--- config.mk ---
export PLATFORM = asap7
export DESIGN_NAME = uart_tx_ctrl
export DESIGN_NICKNAME = d
export VERILOG_FILES = /design/src/rtl/uart_tx_ctrl.sv
export SDC_FILE = /design/constraint.sdc
export NUM_CORES = 1
export LEC_CHECK = 0
export CAP_MARGIN = 20
export CORE_ASPECT_RATIO = 0.75
export CORE_MARGIN = 1
export CORE_UTILIZATION = 50
export CORNER = BC
export CTS_BUF_LIST = BUFx4_ASAP7_75t_R BUFx8_ASAP7_75t_R
export DETAILED_ROUTE_END_ITERATION = 16
export DONT_BUFFER_PORTS = 1
export PLACE_DENSITY = 0.77
export SETUP_SLACK_MARGIN = 40.0
export SKIP_CTS_REPAIR_TIMING = 1
export SLEW_MARGIN = 20
export SYNTH_ARGS = -nofsm -noshare
export SYNTH_HDL_FRONTEND = slang
export SYNTH_SLANG_ARGS = --single-unit
--- constraint.sdc ---
# times in ps, capacitances in fF
create_clock -name clk -period 240 [get_ports clk]
set_input_delay 48 -clock clk [delete_from_list [all_inputs] [get_ports clk]]
set_output_delay 48 -clock clk [all_outputs]
set_load 5 [all_outputs]
--- src/rtl/uart_tx_ctrl.sv ---
// uart_tx_ctrl
//   UART transmitter: accepts one word over a valid/ready handshake and sends
//   it LSB-first on txd as start bit, DATA_W data bits, optional parity bit and
//   one or two stop bits. Bit timing comes from the external baud_tick strobe.
//   Data, parity mode and stop-bit count are latched at accept, so config
//   changes never disturb a frame in flight.
//
// Parameters
//   DATA_W      data bits per frame (5..9)
//   CNT_W       bit-counter width, 2**CNT_W > DATA_W
//
// Ports
//   clk         system clock, rising edge
//   rst         asynchronous reset, active-low
//   baud_tick   one-clk strobe per bit period
//   tx_valid    tx_data is valid
//   tx_ready    block can accept a word (IDLE only)
//   tx_data     word to send
//   cfg_parity  00 none, 01 even, 10 odd, 11 none
//   cfg_stop2   0: one stop bit, 1: two stop bits
//   txd         serial line, idles high
//   tx_busy     frame in progress (LOAD..STOP)
//   tx_done     one-clk pulse when the last stop bit ends
//
// All outputs are registered; txd only moves on a clk edge that samples
// baud_tick=1 (or on reset).

module uart_tx_ctrl #(
  parameter int unsigned DATA_W = 8,
  parameter int unsigned CNT_W  = 4
) (
  input  logic              clk,
  input  logic              rst,
  input  logic              baud_tick,
  input  logic              tx_valid,
  output logic              tx_ready,
  input  logic [DATA_W-1:0] tx_data,
  input  logic [1:0]        cfg_parity,
  input  logic              cfg_stop2,
  output logic              txd,
  output logic              tx_busy,
  output logic              tx_done
);

  typedef enum logic [2:0] {
    S_IDLE,
    S_LOAD,
    S_START,
    S_DATA,
    S_PARITY,
    S_STOP
  } state_t;

  state_t            state, state_d;
  logic [DATA_W-1:0] shreg, shreg_d;
  logic [CNT_W-1:0]  bit_cnt, bit_cnt_d;
  logic              stop_cnt, stop_cnt_d;
  logic              par_bit, par_bit_d;
  logic              par_en, par_en_d;
  logic              stop2, stop2_d;
  logic              txd_d, ready_d, busy_d, done_d;
  logic              accept;

  assign accept = tx_valid & tx_ready;

  always_ff @(posedge clk or negedge rst) begin
    if (!rst) begin
      state    <= S_IDLE;
      shreg    <= '0;
      bit_cnt  <= '0;
      stop_cnt <= 1'b0;
      par_bit  <= 1'b0;
      par_en   <= 1'b0;
      stop2    <= 1'b0;
      txd      <= 1'b1;
      tx_ready <= 1'b1;
      tx_busy  <= 1'b0;
      tx_done  <= 1'b0;
    end else begin
      state    <= state_d;
      shreg    <= shreg_d;
      bit_cnt  <= bit_cnt_d;
      stop_cnt <= stop_cnt_d;
      par_bit  <= par_bit_d;
      par_en   <= par_en_d;
      stop2    <= stop2_d;
      txd      <= txd_d;
      tx_ready <= ready_d;
      tx_busy  <= busy_d;
      tx_done  <= done_d;
    end
  end

  // Next-state logic also computes the next value of every registered output,
  // so txd is already the bit for the state being entered.
  always_comb begin
    state_d    = state;
    shreg_d    = shreg;
    bit_cnt_d  = bit_cnt;
    stop_cnt_d = stop_cnt;
    par_bit_d  = par_bit;
    par_en_d   = par_en;
    stop2_d    = stop2;
    txd_d      = txd;
    ready_d    = tx_ready;
    busy_d     = tx_busy;
    done_d     = 1'b0;

    case (state)
      S_IDLE: begin
        // A tick coinciding with accept is deliberately ignored: LOAD first.
        if (accept) begin
          state_d   = S_LOAD;
          shreg_d   = tx_data;
          par_en_d  = (cfg_parity == 2'b01) || (cfg_parity == 2'b10);
          par_bit_d = (cfg_parity == 2'b10) ? ~^tx_data : ^tx_data;
          stop2_d   = cfg_stop2;
          txd_d     = 1'b1;
          ready_d   = 1'b0;
          busy_d    = 1'b1;
        end
      end

      // Align the start bit to a tick so it lasts a full bit period.
      S_LOAD: begin
        if (baud_tick) begin
          state_d = S_START;
          txd_d   = 1'b0;
        end
      end

      S_START: begin
        if (baud_tick) begin
          state_d   = S_DATA;
          bit_cnt_d = '0;
          txd_d     = shreg[0];
        end
      end

      S_DATA: begin
        if (baud_tick) begin
          shreg_d   = shreg >> 1;
          bit_cnt_d = bit_cnt + 1'b1;
          if (bit_cnt == CNT_W'(DATA_W - 1)) begin
            stop_cnt_d = 1'b0;
            if (par_en) begin
              state_d = S_PARITY;
              txd_d   = par_bit;
            end else begin
              state_d = S_STOP;
              txd_d   = 1'b1;
            end
          end else begin
            txd_d = shreg_d[0];
          end
        end
      end

      S_PARITY: begin
        if (baud_tick) begin
          state_d    = S_STOP;
          stop_cnt_d = 1'b0;
          txd_d      = 1'b1;
        end
      end

      S_STOP: begin
        if (baud_tick) begin
          if (stop2 && !stop_cnt) begin
            stop_cnt_d = 1'b1;
          end else begin
            state_d = S_IDLE;
            txd_d   = 1'b1;
            ready_d = 1'b1;
            busy_d  = 1'b0;
            done_d  = 1'b1;
          end
        end
      end

      default: begin
        state_d = S_IDLE;
        txd_d   = 1'b1;
        ready_d = 1'b1;
        busy_d  = 1'b0;
      end
    endcase
  end

endmodule

Word-level counts from Yosys, hierarchy flattened:

Index checks and enable logic that the tools add are counted.

* bits in registers: 23
* bits of input ports: 15
* output and inout bits: 4
* logic and storage cells: 88

* add/subtract/negate cells: 1
* equal/unequal tests: 17
* multiplexer cells: 40
* bitwise operators: 2
* reduce and logical (&&, ||, !) cells: 17

Operators by type and width (number)
* two-way mux 3 bit: 8
* two-way mux 1 bit: 21
* != test 2 bit (second input constant): 9
* case mux 3 bit (6 select lines): 1
* two-way mux 8 bit: 2
* case mux 8 bit (2 select lines): 1
* case mux 1 bit (3 select lines): 3
* two-way mux 4 bit: 2
* case mux 4 bit (2 select lines): 1
* AND reduction 8 bit: 1
* XNOR reduction 8 bit: 1
* parity 8 bit: 1
* AND reduction 7 bit: 1
* == test 3 x 2 -> 1 bit (second input constant): 2
* == test 3 bit (second input constant): 2
* case mux 1 bit (6 select lines): 1
* AND reduction 3 bit: 2
* AND reduction 6 bit: 1
* adder 4 x 1 -> 4 bit (second input constant): 1
* == test 4 x 3 -> 1 bit (second input constant): 1
* AND reduction 4 bit: 1
* nonzero test 2 bit: 2
* OR reduction 4 bit: 1
* == test 3 x 1 -> 1 bit (second input constant): 1
* other kinds (10): 10

Longest topological paths before layout:

* depth after elaboration: 5
* mapped depth: 6
* depth with buffers taken out: 5

Worst setup path before layout:

No wires, ideal clock.

* path type: register to register
* start: register state[2]
* end: register state[2]
* setup time: 15.0 ps
* arrival: 155.7 ps
* data required time: 225.0 ps
* path slack: 69.3 ps
* cell stages (with the launch flop): 6
* buffers on the path: 0
* period minus slack after synthesis: 170.7 ps
* cell sequence: DFFASRHQNx1 INVx1 AND2x4 AOI211x1 OA211x2 AOI21x1

* longest elaborated chain between the ends: 3
* elaborated cells on any way between the ends: 16
* those cells by class: eq/ne (13); mux (1); reduce/logical (2)

Ends and longest elaborated chain
* start: declaration: line 54 `state_t state, state_d;`
* start signal: assignment: line 80 `state <= state_d;`
* == test 3 x 2 -> 1 bit, or another cell as far along: line 109 `case (state)`
* != test 2 bit (no line)
* AND reduction 8 bit (no line)

Parallel ways exist; a longest one is shown, timed or not.
A chain may end at the register's enable or synchronous reset.

Worst setup path after layout:

* start: register state[1]
* end: register state[2]

Same word-level chain as after synthesis.

==> flow_summary.json <==
{
  "status": "finished, final reports clean",
  "power.density_mw_per_mm2": 35270,
  "detail_route.wl_per_cell_microns": 1.713,
  "fp.dieH_microns": 7.598,
  "hold_depth": 1,
  "synthesis.area_sq_um": 20.89,
  "die_x_microns": 9.464,
  "maxSlewHeadroom": 0.7582,
  "fill_cells": 220,
  "clock_path_buffers": 2,
  "min_from": "cfg_stop2",
  "syn_to_final_growth_pct": 11.45,
  "crit_required_ps": 268,
  "ys_ff_latch": 23,
  "fmax_ghz": 5.275,
  "start_util": 0.5230,
  "core_area_sq_um": 39.95,
  "p_sw_w": 0.0003415,
  "sw_frac_of_total": 0.4159,
  "drv_cap": 0,
  "pwr-share-clk": 0.102,
  "drt_first_iter_violations": 15,
  "combPwrFrac": 0.521,
  "path_max_fanout": 7,
  "synth.largest_area_cell": "DFFASRHQNx1",
  "synth_ff_type": "DFFASRHQNx1",
  "htreeDepth": 1,
  "worst_path_max_delay_cell": "DFFASRHQNx1",
  "synth_common_cells": "DFFASRHQNx1, NAND2x1, INVx1",
  "endpoint_kind": "register",
  "gp_congestion": 0.5418,
  "rrSetupSlack_ps": 50,
  "post-route-period-util": 0.7900,
  "max_stage_delay_ps": 68,
  "synth.area.top_cells": "DFFASRHQNx1, AOI21x1, NAND2x1, OA211x2, XNOR2x2",
  "drv_slew": 0,
  "hold_viol": 0,
  "grt_pass1_wl_microns": 564,
  "pin_count": 19,
  "stdcell_area_sq_um": 23.28,
  "hold_end": "stop2",
  "r2r_end": "state[2]",
  "layout-drive-gt1-share": 0.3148,
  "clk_pin_slew_ps": 18,
  "syn_inst": 136,
  "timing.hold.ws_ps": 7.187,
  "start_kind": "register",
  "cts_buffers": 3,
  "post-route-min-period_ps": 189.6,
  "regArea_sq_um": 8.719,
  "grt_max_degree": 24,
  "fin_cells": 202,
  "wl_microns": 346,
  "fin_skew_ps": 1.920,
  "r2r-start": "state[1]",
  "dp_cells": 195,
  "finalSetupViolCount": 0,
  "drt_pre_antenna_iters": 4,
  "insertion_delay_ps": 40,
  "r2r_cells": 5,
  "tns_ps": 0,
  "yosysUniqueCellTypes": 35,
  "p_int_w": 0.0004797,
  "clock-root-buffer": "BUFx4",
  "cts_tree": "done",
  "hpwl_microns": 268.5,
  "power_w": 0.0008213,
  "rsz0062_at_grt": "false",
  "multi_input_area_sq_um": 10.88,
  "vdd_drop_max_mv": 7.188,
  "critical_path_arrival_ps": 217,
  "grt_use_total": 0.06213,
  "first_global_vias": 1218,
  "tightest_slew_ps": 77.36,
  "yosysMostFrequentCell": "DFFASRHQNx1",
  "placed_cell_area_sq_um": 22.57,
  "cts_sinks": 23,
  "grt-ovfl-total": 0,
  "num_vias": 1343,
  "hold_path.class": "in2reg",
  "worstPathCellList": "NAND2x2 > AND3x2 > AOI211x1 > OA211x2 > AOI21x1",
  "dieArea_sq_um": 71.91,
  "async_reset_ff_frac": 1.000,
  "ys_warn_count": 1,
  "portBuffers": 0,
  "num-nets-final": 178,
  "worst-path-buf-inv": 0,
  "drc_errors": 0,
  "antenna_cells": 0,
  "vias_per_cell": 6.649,
  "syn_avg_cell_area_sq_um": 0.1536,
  "p_leak_nw": 11.21,
  "synth_top_area_frac": 0.4173,
  "rows": 20,
  "cpLargestDelayFamily": "flip-flops",
  "ant_nets": 0,
  "seqPwrFrac": 0.377,
  "ys_seq_area_frac": 0.4173,
  "worstSetupPathType": "reg2reg"
}
==> layout make-up <==
class / instances / share of cell area
multi-input combinational: 93 / 0.4671
timing repair buffer: 4 / 0.01691
tie: 23 / 0.04321
clock buffer: 4 / 0.01753
sequential: 23 / 0.3745
inverter: 15 / 0.03068
tap: 40 / 0.05009
==> worst max-delay path by stage <==
stage              from       end  slack [ps]  depth (start not counted)
2_1_floorplan  state[2]  state[2]          69                          5
3_3_place_gp   state[0]  state[2]          45                          5
3_5_place_dp   state[0]  state[2]          42                          5
4_1_cts        state[0]  state[2]          38                          5
5_1_grt        state[1]  state[2]          45                          5
6_report       state[1]  state[2]          50                          5
==> per-layer routing <==
metal,GRT usage,up-vias,wire length (microns)
M2,0.1429,753,131
M4,0.02706,14,28
M7,0,-,0
M1,-,494,-
M6,0,0,0
M5,0.01625,0,15
M3,0.1196,82,170
==> power groups by stage <==
stage	clock, W	combinational [W]	sequential, W
after floorplan	0	0.000405	0.000303
after global placement	0	0.000392	0.000324
after detailed placement	0	0.000399	0.000326
after CTS	0.0000845	0.000400	0.000322
after global routing	0.0000882	0.000446	0.000314
final	0.0000835	0.000428	0.000309
==> worst reg2reg max path, delay by kind of cell (launching register included) <==
family           cells  stage delay (ps)
flip-flops           1               68
AO/OA/AOI/OAI        3               62
AND/OR/NAND/NOR      2               48
==> sequential cells by signal (all words and copies together) (netlist names) <==
| signal | cells |
|---|---|
| txd | 1 |
| bit_cnt | 4 |
| shreg | 8 |
| stop_cnt | 1 |
| par_bit | 1 |
| tx_busy | 1 |
| stop2 | 1 |
| tx_ready | 1 |
| tx_done | 1 |
| state | 3 |
| par_en | 1 |
==> kinds of logic (layout without fill, tap and decap cells) <==
kind of cell | count (synthesis) | after routing | synth area share
AOI/OAI and AO/OA | 49 | 49 | 0.2861
and+or+nand+nor | 35 | 35 | 0.1640
xor gates and xnor gates | 9 | 9 | 0.07048
buffers and inverters | 19 | 23 | 0.06001
DFF | 23 | 23 | 0.4173
other | 1 | 23 | 0.002094
==> through the flow <==
stage	setup WS, ps	util
after floorplan	69.30	-
after global placement	45.44	0.5650
after detailed placement	41.81	0.5650
after CTS	38.31	0.5752
after global routing	45.08	0.5828
final	50.41	0.5828
==> cells in the final DEF, fill, tap and decap left out, types with 3 or more instances in the layout <==
cell         count
OA211x2          9
AOI21x1         11
BUFx4            4
DFFASRHQNx1     23
AND3x1           4
OAI22x1          3
TIEHIx1         23
XNOR2x2          6
AOI211x1         3
INVx1           12
NOR2x1           4
NAND2x1         13
AND2x2           5
OA21x2           8
AO21x1           7
Power figures use the tool's default switching activity.
